--- src/rtl/sync_fifo_param_if.sv ---
// Handshake/data bundle between a same-clock producer/consumer and sync_fifo_param.
// master = the pipeline side that drives the requests, slave = the FIFO.
interface sync_fifo_param_if #(
    parameter int DATA_W = 16,
    parameter int DEPTH  = 8
);
    localparam int CNT_W = $clog2(DEPTH) + 1;

    logic              wr;
    logic [DATA_W-1:0] wdata;
    logic              rd;
    logic [DATA_W-1:0] rdata;
    logic              flush;
    logic              clr_err;
    logic              full;
    logic              empty;
    logic              almost_full;
    logic              almost_empty;
    logic [CNT_W-1:0]  count;
    logic              overflow;
    logic              underflow;

    modport master (
        output wr, wdata, rd, flush, clr_err,
        input  rdata, full, empty, almost_full, almost_empty, count, overflow, underflow
    );

    modport slave (
        input  wr, wdata, rd, flush, clr_err,
        output rdata, full, empty, almost_full, almost_empty, count, overflow, underflow
    );
endinterface

--- src/rtl/sync_fifo_param.sv ---
// Parametrised single-clock FIFO with occupancy count, almost-full/empty thresholds,
// registered or first-word-fall-through read, synchronous flush and sticky error flags.
module sync_fifo_param #(
    parameter int DATA_W   = 16,
    parameter int DEPTH    = 8,
    parameter int AF_LEVEL = DEPTH - 2,
    parameter int AE_LEVEL = 2,
    parameter int FWFT     = 0
) (
    input  logic              clk,
    input  logic              rst_n,
    sync_fifo_param_if.slave  fif
);
    localparam int ADDR_W = $clog2(DEPTH);
    localparam int CNT_W  = ADDR_W + 1;

    logic [DATA_W-1:0] mem_q [DEPTH];
    logic [ADDR_W-1:0] wptr_q, wptr_d, rptr_q, rptr_d;
    logic [CNT_W-1:0]  count_q, count_d;
    logic full_q, full_d, empty_q, empty_d;
    logic af_q, af_d, ae_q, ae_d;
    logic ovf_q, ovf_d, udf_q, udf_d;
    logic rd_ok, wr_ok, rd_en, wr_en;

    // A full FIFO still takes a write when the same cycle pops an entry.
    assign rd_ok = fif.rd & ~empty_q;
    assign wr_ok = fif.wr & (~full_q | rd_ok);
    assign wr_en = wr_ok & ~fif.flush;
    assign rd_en = rd_ok & ~fif.flush;

    always_comb begin
        wptr_d  = wptr_q;
        rptr_d  = rptr_q;
        count_d = count_q;
        if (fif.flush) begin
            wptr_d  = '0;
            rptr_d  = '0;
            count_d = '0;
        end else begin
            if (wr_en) wptr_d = wptr_q + ADDR_W'(1);
            if (rd_en) rptr_d = rptr_q + ADDR_W'(1);
            case ({wr_en, rd_en})
                2'b10:   count_d = count_q + CNT_W'(1);
                2'b01:   count_d = count_q - CNT_W'(1);
                default: count_d = count_q;
            endcase
        end

        // Flags come from the next count so they line up with the edge that changes it.
        full_d  = (count_d == CNT_W'(DEPTH));
        empty_d = (count_d == '0);
        af_d    = (count_d >= CNT_W'(AF_LEVEL));
        ae_d    = (count_d <= CNT_W'(AE_LEVEL));

        // A fresh error in the clearing cycle wins over clr_err.
        ovf_d = ovf_q;
        udf_d = udf_q;
        if (fif.clr_err) begin
            ovf_d = 1'b0;
            udf_d = 1'b0;
        end
        if (!fif.flush && fif.wr && !wr_ok) ovf_d = 1'b1;
        if (!fif.flush && fif.rd && empty_q) udf_d = 1'b1;
    end

    always_ff @(posedge clk or negedge rst_n) begin
        if (!rst_n) begin
            wptr_q  <= '0;
            rptr_q  <= '0;
            count_q <= '0;
            full_q  <= 1'b0;
            empty_q <= 1'b1;
            af_q    <= 1'b0;
            ae_q    <= 1'b1;
            ovf_q   <= 1'b0;
            udf_q   <= 1'b0;
        end else begin
            wptr_q  <= wptr_d;
            rptr_q  <= rptr_d;
            count_q <= count_d;
            full_q  <= full_d;
            empty_q <= empty_d;
            af_q    <= af_d;
            ae_q    <= ae_d;
            ovf_q   <= ovf_d;
            udf_q   <= udf_d;
        end
    end

    always_ff @(posedge clk) begin
        if (wr_en) mem_q[wptr_q] <= fif.wdata;
    end

    generate
        if (FWFT != 0) begin : g_fwft
            // Head of queue is always visible; only meaningful while !empty.
            assign fif.rdata = mem_q[rptr_q];
        end else begin : g_reg
            logic [DATA_W-1:0] rdata_q;
            always_ff @(posedge clk or negedge rst_n) begin
                if (!rst_n)     rdata_q <= '0;
                else if (rd_en) rdata_q <= mem_q[rptr_q];
            end
            assign fif.rdata = rdata_q;
        end
    endgenerate

    assign fif.count        = count_q;
    assign fif.full         = full_q;
    assign fif.empty        = empty_q;
    assign fif.almost_full  = af_q;
    assign fif.almost_empty = ae_q;
    assign fif.overflow     = ovf_q;
    assign fif.underflow    = udf_q;
endmodule

--- src/flat_wrapper.sv ---
// flat-port wrapper written by rule: the top's interface ports become plain ports
module sync_fifo_param_flat 
#(
    parameter int DATA_W   = 16,
    parameter int DEPTH    = 8,
    parameter int AF_LEVEL = DEPTH - 2,
    parameter int AE_LEVEL = 2,
    parameter int FWFT     = 0
)
  (clk, rst_n, fif_wr, fif_wdata, fif_rd, fif_flush, fif_clr_err, fif_rdata, fif_full, fif_empty, fif_almost_full, fif_almost_empty, fif_count, fif_overflow, fif_underflow);
  sync_fifo_param_if #(.DATA_W(DATA_W), .DEPTH(DEPTH)) fif_i ();
  input  logic clk;
  input  logic rst_n;
  input wire logic [$bits(fif_i.wr)-1:0] fif_wr;
  input wire logic [$bits(fif_i.wdata)-1:0] fif_wdata;
  input wire logic [$bits(fif_i.rd)-1:0] fif_rd;
  input wire logic [$bits(fif_i.flush)-1:0] fif_flush;
  input wire logic [$bits(fif_i.clr_err)-1:0] fif_clr_err;
  output wire logic [$bits(fif_i.rdata)-1:0] fif_rdata;
  output wire logic [$bits(fif_i.full)-1:0] fif_full;
  output wire logic [$bits(fif_i.empty)-1:0] fif_empty;
  output wire logic [$bits(fif_i.almost_full)-1:0] fif_almost_full;
  output wire logic [$bits(fif_i.almost_empty)-1:0] fif_almost_empty;
  output wire logic [$bits(fif_i.count)-1:0] fif_count;
  output wire logic [$bits(fif_i.overflow)-1:0] fif_overflow;
  output wire logic [$bits(fif_i.underflow)-1:0] fif_underflow;
  assign fif_i.wr = fif_wr;
  assign fif_i.wdata = fif_wdata;
  assign fif_i.rd = fif_rd;
  assign fif_i.flush = fif_flush;
  assign fif_i.clr_err = fif_clr_err;
  assign fif_rdata = fif_i.rdata;
  assign fif_full = fif_i.full;
  assign fif_empty = fif_i.empty;
  assign fif_almost_full = fif_i.almost_full;
  assign fif_almost_empty = fif_i.almost_empty;
  assign fif_count = fif_i.count;
  assign fif_overflow = fif_i.overflow;
  assign fif_underflow = fif_i.underflow;
  sync_fifo_param #(.DATA_W(DATA_W), .DEPTH(DEPTH), .AF_LEVEL(AF_LEVEL), .AE_LEVEL(AE_LEVEL), .FWFT(FWFT)) u_core (.clk(clk), .rst_n(rst_n), .fif(fif_i));
endmodule
--- config.mk ---
export PLATFORM = asap7
export DESIGN_NAME = sync_fifo_param_flat
export DESIGN_NICKNAME = d
export VERILOG_FILES = /design/src/rtl/sync_fifo_param_if.sv /design/src/rtl/sync_fifo_param.sv /design/src/flat_wrapper.sv
export SDC_FILE = /design/constraint.sdc
export NUM_CORES = 1
export LEC_CHECK = 0
export ABC_CLOCK_PERIOD_IN_PS = 293
export BUFFER_PORTS_ARGS = -buffer_cell BUFx2_ASAP7_75t_R
export CAP_MARGIN = 20
export CORE_ASPECT_RATIO = 1.75
export CORE_MARGIN = 1
export CORE_UTILIZATION = 45
export CORNER = BC
export DETAILED_ROUTE_END_ITERATION = 10
export SKIP_CTS_REPAIR_TIMING = 1
export SYNTH_ARGS = -nofsm -noshare
export SYNTH_HDL_FRONTEND = slang
export SYNTH_SLANG_ARGS = --single-unit
--- constraint.sdc ---
# times in ps, capacitances in fF
create_clock -name clk -period 293 [get_ports clk]
set_input_delay 14.65 -clock clk [delete_from_list [all_inputs] [get_ports clk]]
set_output_delay 14.65 -clock clk [all_outputs]
set_load 1 [all_outputs]
==> flow_summary.toml, run 1 <==
[cts]
tritoncts = "built"
cts.sinks = 160
clk_path_buf_depth = 2
ctsHtreeMaxLevel = 4
cts-buffers-inserted = 17
root_buf_cell = "BUFx4_ASAP7_75t_R"
clkLatencyLatePin_ps = 63
clkTransAtPathRegs_ps = 11

[timing]
final_period_util = 0.847
final_critical_path_setup_slack_ps = 44.7
hold_ws_ps = 7.01
timing.slew.headroom = 0.591
totalNegativeSetupSlack_ps = 0
fin_skew_ps = 4.27
report.final.slew_viol_count = 0
fmax_mhz = 4030
worst_slew_pin_slew_ps = 131
report.final.hold_viol_count = 0
grt_setup_unrepaired = "no"
setup_viol = 0
min_period_ps = 248

[global_routing]
use_m2 = 0.176
globalRoutem3Util = 0.193
grt_pass1_wl_um = 3370
grt-busiest-layer = "M3"
grt_util_m4 = 0.0254
grt_start_max_net_pins = 83
number_of_global_route_vias_before_repair = 6578
global_route.overflow_total = 0
grt_util_all_layers = 0.0858

[finish]
multi_input_area_um2 = 51.7
layout.filler_cells = 1237
post_route_cells_drive_above_1_share = 0.373
postLayoutCoreUtil = 0.527
syn_to_final_growth_pct = 15.6
final-seq-area_um2 = 49.5
layout_commonest_cell = "BUFx2_ASAP7_75t_R"
finalInstanceArea_um2 = 127
fin_nets = 999
layoutNonFillerInstCount = 1138
final_cell_mix = "BUFx2_ASAP7_75t_R (134), NAND2x1_ASAP7_75t_R (130), DFFHQNx1_ASAP7_75t_R (128)"
antenna_cells_inserted = 0

[placed_design]
buffer_ports.inserted = 47
place.detailed.hpwl_um = 1390
dpl_cell_area_um2 = 115
gp_congestion = 0.534
place_inst = 1025
dp_worst_setup_slack_ps = 51.3

[status]
status = "completed"

[run]
max_cap_violations = 0

[worst_setup_path]
setup.worst_path.start_class = "flop"
slowest_delay_ps = 54
critical_path.cell_chain = "AO21x1 -> AND4x1 -> AND3x1 -> BUFx6f -> NOR2x1 -> AO21x1 -> BUFx2"
ff2ff_setup_slack_ps = 45
critPathRequiredTime_ps = 350
timing.critical_path.fanout_max = 15
startpoint = "u_core.fif.empty$_DFF_PN1_"
crit_arrival_ps = 305
cp.buffers_inverters = 2
cell_class_contributing_the_biggest_share_of_worst_path_delay = "simple AND/OR/NAND/NOR gates"
path_common_cell = "AO21x1_ASAP7_75t_R"
timing_worst_setup_path_type = "reg2reg"
worstSetupEndpointType = "flop"
crit-reg2reg-launch = "u_core.fif.empty$_DFF_PN1_"
crit_slowest_cell = "AND3x1_ASAP7_75t_R"

[floorplanning]
floorplan.core_area_um2 = 242
boundaryPins = 48
die-area_um2 = 314
initial_core_util = 0.456
die_width_um = 13.8
num_rows = 76
die-height_um = 22.7

[synthesis]
post-synth-top-area-cell = "DFFHQNx1_ASAP7_75t_R"
syn_std_cell_area_um2 = 110
synthDistinctLibCells = 32
synth_warnings = 1
synth_seq_area_share = 0.449
synth.area.top_cells = "DFFHQNx1_ASAP7_75t_R (34%), DFFASRHQNx1_ASAP7_75t_R (11%), NAND2x1_ASAP7_75t_R (10%)"
ys_seq_elements = 160
synth_largest_type_area_fraction = 0.339
postSynthCellCount = 838
syn-mean-instance-area_um2 = 0.131

[routing]
detail_route.wl_per_cell_um = 1.93
drt-total-wl_um = 2190
drtIter0Drc = 99
drc = 0
dr_total_vias = 7329
drt_pass1_iterations = 3
detail_route.vias_per_cell = 6.44
detail-route-antenna-nets = 0

[power]
vdd_drop_max_v = 0.00606
power.density_mw_per_mm2 = 22800
p_total_mw = 2.90
total_leakage_power_nw = 79.5

[min_path]
worstHoldPathType = "in2async"
[worst register-to-register path: cells and delay by family (launching register included)]
family | cells | stage delay (ps)
and+or+nand+nor | 3 | 109
AOI/OAI and AO/OA | 2 | 38
buffers and inverters | 2 | 42
DFF | 1 | 54
[logic make-up (layout without fill, tap and decap cells)]
group	Yosys count	in the layout	share of synthesized area
buf+inv	142	259	0.0816
xor+xnor	5	5	0.00728
fa+ha+maj	1	1	0.00185
other cells	1	32	0.000397
flops	160	160	0.449
compound gates	262	262	0.244
simple gates	267	267	0.216
[cells in the mapped netlist, drive strengths merged]
master and count:
AND2 15, AND3 7, AND4 1, AO21 88, AO211 1, AO31 1, AO32 3, AOI21 2
AOI211 1, BUF 55, DFFASRHQN 32, DFFHQN 128, FA 1, INV 87, NAND2 130, NAND3 1
NOR2 66, OA21 98, OA211 52, OAI21 16, OR2 20, OR3 20, OR4 5, OR5 2
TIEHI 1, XNOR2 5
[registers in the layout, summed over array words and instances, names as in the netlist]
signal,flops
u_core.fif.full,1
u_core.wptr_q,3
u_core.fif.rdata,16
u_core.mem_q,128
u_core.fif.almost_empty,1
u_core.fif.underflow,1
u_core.fif.empty,1
u_core.rptr_q,3
u_core.fif.overflow,1
u_core.fif.almost_full,1
u_core.fif.count,4
[cell type report]
class | count | area share
multi-input cells | 535 | 0.406
flip-flops and latches | 160 | 0.388
repair buffers | 143 | 0.0846
clock buffers | 28 | 0.0451
well taps | 152 | 0.0348
inverters | 87 | 0.0300
tie cells | 32 | 0.0110
clock inverters | 1 | 0.000572
[worst paths after layout]
path / end / cells after the start
min reg2reg: u_core.mem_q[6][0]$_DFFE_PP_ / 2
max reg2reg: u_core.mem_q[2][5]$_DFFE_PP_ / 7
max: u_core.mem_q[2][5]$_DFFE_PP_ / 7
min: u_core.fif.almost_empty$_DFF_PN1_ / 6
min in group clk: u_core.wptr_q[1]$_DFFE_PN0P_ / 5
max in group asynchronous: u_core.fif.empty$_DFF_PN1_ / 6
[metal layers]
| layer | vias to the layer above | wire length, um |
|---|---|---|
| M1 | 2990 | - |
| M2 | 4058 | 836 |
| M3 | 261 | 1200 |
| M4 | 20 | 126 |
| M5 | 0 | 30 |
| M6 | 0 | 0 |
| M7 | - | 0 |
[power breakdown]
| group | switching, mW | internal, mW |
|---|---|---|
| clock network | 0.305 | 0.550 |
| registers | 0.141 | 1.09 |
| logic | 0.329 | 0.486 |
| total | 0.775 | 2.13 |
No activity file was read; power rests on OpenSTA's default activity.
==> run 2: changes to the inputs <==
Settings changed: ABC_CLOCK_PERIOD_IN_PS 293 to 230.
Clock period 293 ps to 230 ps, I/O delays scaled along.
==> run 2 against run 1 <==
Compared with the run above:
- combinational power up 29%
- power up 24%
- wire length up 0.50%
- critical path type unchanged
==> flow_summary.toml, run 2 (synthesis results as in run 1) <==
[finish]
fin_nets = 1010
largest_register_ffs = 128
top_register_by_number_of_flip_flops = "u_core.mem_q"
post_route_cells_drive_above_1_share = 0.382
final_cell_mix = "BUFx2_ASAP7_75t_R (132), NAND2x1_ASAP7_75t_R (130), DFFHQNx1_ASAP7_75t_R (128)"
layout_commonest_cell = "BUFx2_ASAP7_75t_R"
antenna_cells_inserted = 0
syn_to_final_growth_pct = 16.9

[power]
vdd_drop_max_v = 0.00750
total_leakage_power_nw = 82.8
power.density_mw_per_mm2 = 27900
p_total_mw = 3.59

[timing]
timing.slew.headroom = 0.629
setup_viol = 0
min_period_ps = 225
fmax_mhz = 4450
grt_setup_unrepaired = "no"
report.final.slew_viol_count = 0
fin_skew_ps = 4.61
totalNegativeSetupSlack_ps = 0
worst_slew_pin_slew_ps = 119
final_period_util = 0.977
report.final.hold_viol_count = 0

[worst_setup_path]
critPathRequiredTime_ps = 289
timing_worst_setup_path_type = "reg2reg"
reg2reg_to = "u_core.mem_q[0][6]$_DFFE_PP_"
crit_arrival_ps = 283
ff2ff_setup_slack_ps = 5
setup.worst_path.start_class = "flop"
timing.critical_path.fanout_max = 32
rr_worst_depth = 6
crit-reg2reg-launch = "u_core.fif.empty$_DFF_PN1_"
worstSetupEndpointType = "flop"

[global_routing]
global_route.overflow_total = 0
number_of_global_route_vias_before_repair = 6700
grt_util_all_layers = 0.0851
grt_start_max_net_pins = 66
grt_pass1_wl_um = 3370

[cts]
cts.sinks = 160
cts-buffers-inserted = 17
clk_path_buf_depth = 2
root_buf_cell = "BUFx4_ASAP7_75t_R"
tritoncts = "built"
clkTransAtPathRegs_ps = 11
clkLatencyLatePin_ps = 64
ctsHtreeMaxLevel = 4

[routing]
detail_route.vias_per_cell = 6.50
drtIter0Drc = 111
drc = 0
detail-route-antenna-nets = 0
drt-total-wl_um = 2200
detail_route.wl_per_cell_um = 1.91
dr_total_vias = 7491
drt_pass1_iterations = 4

[floorplanning]
floorplan.core_area_um2 = 242
die-height_um = 22.7
num_rows = 76
boundaryPins = 48
die-area_um2 = 314
die_width_um = 13.8
initial_core_util = 0.456

[min_path]
whs_path_depth = 5
worstHoldPathType = "in2reg"
worst_case_hold_path_end_point = "u_core.wptr_q[1]$_DFFE_PN0P_"
min-delay-start = "fif_rd"

[placed_design]
buffer_ports.inserted = 47
place.detailed.hpwl_um = 1490
gp_congestion = 0.550

[run]
max_cap_violations = 0

[status]
status = "completed"
## run 2: worst max-delay path by stage
stage / endpoint / startpoint / cells past startpoint / slack, ps
final: u_core.mem_q[0][6]$_DFFE_PP_ / u_core.fif.empty$_DFF_PN1_ / 6 / 5
after global routing: u_core.mem_q[0][6]$_DFFE_PP_ / u_core.fif.empty$_DFF_PN1_ / 6 / 0.5
after CTS: u_core.fif.almost_full$_DFF_PN0_ / u_core.fif.empty$_DFF_PN1_ / 8 / 8
after detailed placement: u_core.fif.empty$_DFF_PN1_ / u_core.fif.empty$_DFF_PN1_ / 8 / 12
after global placement: u_core.fif.almost_full$_DFF_PN0_ / u_core.fif.empty$_DFF_PN1_ / 8 / 13
after floorplan: u_core.fif.almost_full$_DFF_PN0_ / u_core.fif.empty$_DFF_PN1_ / 8 / 4
## run 2: report_power, final
group	internal, mW	total, mW	switching (mW)
clock	0.586	0.975	0.389
sequential	1.39	1.57	0.180
combinational	0.624	1.05	0.423
total	2.60	3.59	0.993
## run 2: area by class of cell
type                    instances  area [um2]
clock buffers                  29        4.97
multi-input cells             535        51.7
fillers                      1285         113
inverters                      87        3.82
well taps                     152        4.43
tie cells                      32        1.40
flip-flops and latches        160        49.5
clock inverters                 3       0.219
repair buffers                154        12.8
## run 2: metal layers
| metal | routed length (um) | part of all wire | global-route usage |
|---|---|---|---|
| M2 | 834 | 0.38 | 0.172 |
| M3 | 1210 | 0.55 | 0.192 |
| M4 | 124 | 0.056 | 0.0284 |
| M5 | 32 | 0.015 | 0.0183 |
| M6 | 0 | 0 | 0 |
| M7 | 0 | 0 | 0 |
## run 2: critical path: stages (launching register included)
cell                     delay, ps
DFFASRHQNx1_ASAP7_75t_R         53
AO21x1_ASAP7_75t_R              21
AND4x1_ASAP7_75t_R              31
AND3x4_ASAP7_75t_R              36
NOR2x1_ASAP7_75t_R              16
AO21x1_ASAP7_75t_R              18
BUFx2_ASAP7_75t_R               14
## run 2: stage by stage
step | hold WS [ps] | area, um2 | worst slack [ps] | std cells | utilization
after floorplan | -14.3 | 112 | 3.97 | 869 | -
after global placement | 30.1 | 118 | 12.6 | 1041 | 0.488
after detailed placement | 30.2 | 118 | 11.5 | 1041 | 0.488
after CTS | -37.8 | 123 | 8.19 | 1073 | 0.509
after global routing | 1.56 | 129 | 0.482 | 1152 | 0.533
final | 5.50 | 129 | 5.28 | 1152 | 0.533
==> run 3: changes to the inputs <==
Settings changed: MAX_ROUTING_LAYER from default to M5.
==> run 3 against run 2 <==
Compared with the run above:
- clock-buffer cell count unchanged
- power increased by 0.20%
- sequential power about the same
- largest power group unchanged
- non-clock buffer count is the same
- clock skew down 0.40 ps
- highest routed layer unchanged
- worst setup slack gained 0.99 ps
- global-route usage up 2.7 points
- sequential cell count did not move
- final cell count stayed put
- worst hold slack gained 0.61 ps
==> flow_summary.toml, run 3 (synthesis results as in run 1) <==
[finish]
fin_nets = 1010
syn_to_final_growth_pct = 16.9
post_route_cells_drive_above_1_share = 0.381
finalInstanceArea_um2 = 129
largest_register_ffs = 128
antenna_cells_inserted = 0
final_cell_mix = "NAND2x1_ASAP7_75t_R (130), BUFx2_ASAP7_75t_R (129), DFFHQNx1_ASAP7_75t_R (128)"
layout.filler_cells = 1290
top_register_by_number_of_flip_flops = "u_core.mem_q"
layout_commonest_cell = "NAND2x1_ASAP7_75t_R"

[global_routing]
globalRoutem3Util = 0.194
number_of_global_route_vias_before_repair = 6681
grt_start_max_net_pins = 66
grt_pass1_wl_um = 3390
grt_util_m4 = 0.0199
grt-busiest-layer = "M3"
use_m2 = 0.174
global_route.overflow_total = 0
grt_util_all_layers = 0.112

[cts]
tritoncts = "built"
root_buf_cell = "BUFx4_ASAP7_75t_R"
cts.sinks = 160
clkLatencyLatePin_ps = 63
cts-buffers-inserted = 17
clkTransAtPathRegs_ps = 11
clk_path_buf_depth = 2
ctsHtreeMaxLevel = 4

[placed_design]
dpl_cell_area_um2 = 118
gp_congestion = 0.576
buffer_ports.inserted = 47
place.detailed.hpwl_um = 1480

[timing]
setup_viol = 0
min_period_ps = 224
timing.slew.headroom = 0.648
final_period_util = 0.973
grt_setup_unrepaired = "no"
report.final.hold_viol_count = 0
report.final.slew_viol_count = 0
fin_skew_ps = 4.20
fmax_mhz = 4470
totalNegativeSetupSlack_ps = 0
worst_slew_pin_slew_ps = 113

[floorplanning]
boundaryPins = 48
floorplan.core_area_um2 = 242
die_width_um = 13.8
die-height_um = 22.7
num_rows = 76
die-area_um2 = 314
initial_core_util = 0.456

[routing]
drt-total-wl_um = 2200
detail_route.vias_per_cell = 6.49
detail_route.wl_per_cell_um = 1.91
drc = 0
wl_m2_um = 829
wl_m3_um = 1220
dr_total_vias = 7482
dr_wl_m4_um = 117
detail-route-antenna-nets = 0
drt_pass1_iterations = 4
drtIter0Drc = 141

[worst_setup_path]
worstSetupEndpointType = "flop"
setup.worst_path.start_class = "flop"
crit_arrival_ps = 282
timing.critical_path.fanout_max = 32
critPathRequiredTime_ps = 288
timing_worst_setup_path_type = "reg2reg"

[power]
p_switching_uw = 997
switching_share = 0.277
power.density_mw_per_mm2 = 27900
total_leakage_power_nw = 82.7
share_seq_of_total_power = 0.436
vdd_drop_max_v = 0.00683
internal-power_mw = 2.60
power_frac_comb = 0.292
clockPowerShare = 0.272

[min_path]
worstHoldPathType = "in2reg"

[status]
status = "completed"

[run]
max_cap_violations = 0
-- run 3: power by group through the flow --
stage | logic [mW] | registers (mW) | clock network (mW)
2_1_floorplan | 0.829 | 1.58 | 0
3_3_place_gp | 0.990 | 1.60 | 0
3_5_place_dp | 0.999 | 1.60 | 0
4_1_cts | 1.00 | 1.57 | 0.993
5_1_grt | 1.11 | 1.58 | 1.03
6_report | 1.05 | 1.57 | 0.979
-- run 3: worst paths after layout --
kind | startpoint | end | slack (ps) | cells past startpoint
max reg2reg | u_core.fif.empty$_DFF_PN1_ | u_core.mem_q[0][9]$_DFFE_PP_ | 6 | 6
min in group asynchronous | rst_n | u_core.fif.underflow$_DFFE_PN0P_ | 8 | 5
min | fif_rd | u_core.wptr_q[1]$_DFFE_PN0P_ | 6 | 5
max | u_core.fif.empty$_DFF_PN1_ | u_core.mem_q[0][9]$_DFFE_PP_ | 6 | 6
max in group asynchronous | rst_n | u_core.fif.almost_empty$_DFF_PN1_ | 164 | 5
min reg2reg | u_core.mem_q[6][14]$_DFFE_PP_ | u_core.mem_q[6][14]$_DFFE_PP_ | 44 | 2
-- run 3: area by class of cell --
| class | instances | area [um2] | share of cell area |
|---|---|---|---|
| inverter | 87 | 3.82 | 0.0297 |
| clock inverter | 3 | 0.190 | 0.00147 |
| tap | 152 | 4.43 | 0.0344 |
| tie | 32 | 1.40 | 0.0109 |
| sequential | 160 | 49.5 | 0.384 |
| multi-input combinational | 535 | 51.7 | 0.401 |
| timing repair buffer | 154 | 12.8 | 0.0995 |
| clock buffer | 29 | 5.03 | 0.0390 |
-- run 3: stage by stage --
| stage | hold slack [ps] | instances | setup slack, ps | power (mW) | utilization |
|---|---|---|---|---|---|
| finish | 6.11 | 1152 | 6.26 | 3.60 | 0.533 |
| global route | 2.45 | 1152 | 0.507 | 3.71 | 0.533 |
| CTS | -39.8 | 1073 | 3.60 | 3.57 | 0.509 |
| detailed placement | 30.2 | 1041 | 10.2 | 2.60 | 0.488 |
| global placement | 30.1 | 1041 | 12.6 | 2.59 | 0.488 |
| floorplan | -14.3 | 869 | 3.97 | 2.41 | - |
-- run 3: critical path: stages (launching register included) --
cell,delay [ps]
DFFASRHQNx1_ASAP7_75t_R,52
AO21x1_ASAP7_75t_R,21
AND4x1_ASAP7_75t_R,31
AND3x4_ASAP7_75t_R,36
NOR2x1_ASAP7_75t_R,17
AO21x1_ASAP7_75t_R,18
BUFx2_ASAP7_75t_R,14
-- run 3: layer usage --
| metal | vias up | share of wire |
|---|---|---|
| M1 | 3015 | - |
| M2 | 4152 | 0.38 |
| M3 | 286 | 0.55 |
| M4 | 29 | 0.053 |
| M5 | 0 | 0.017 |
| M6 | 0 | 0 |
| M7 | - | 0 |
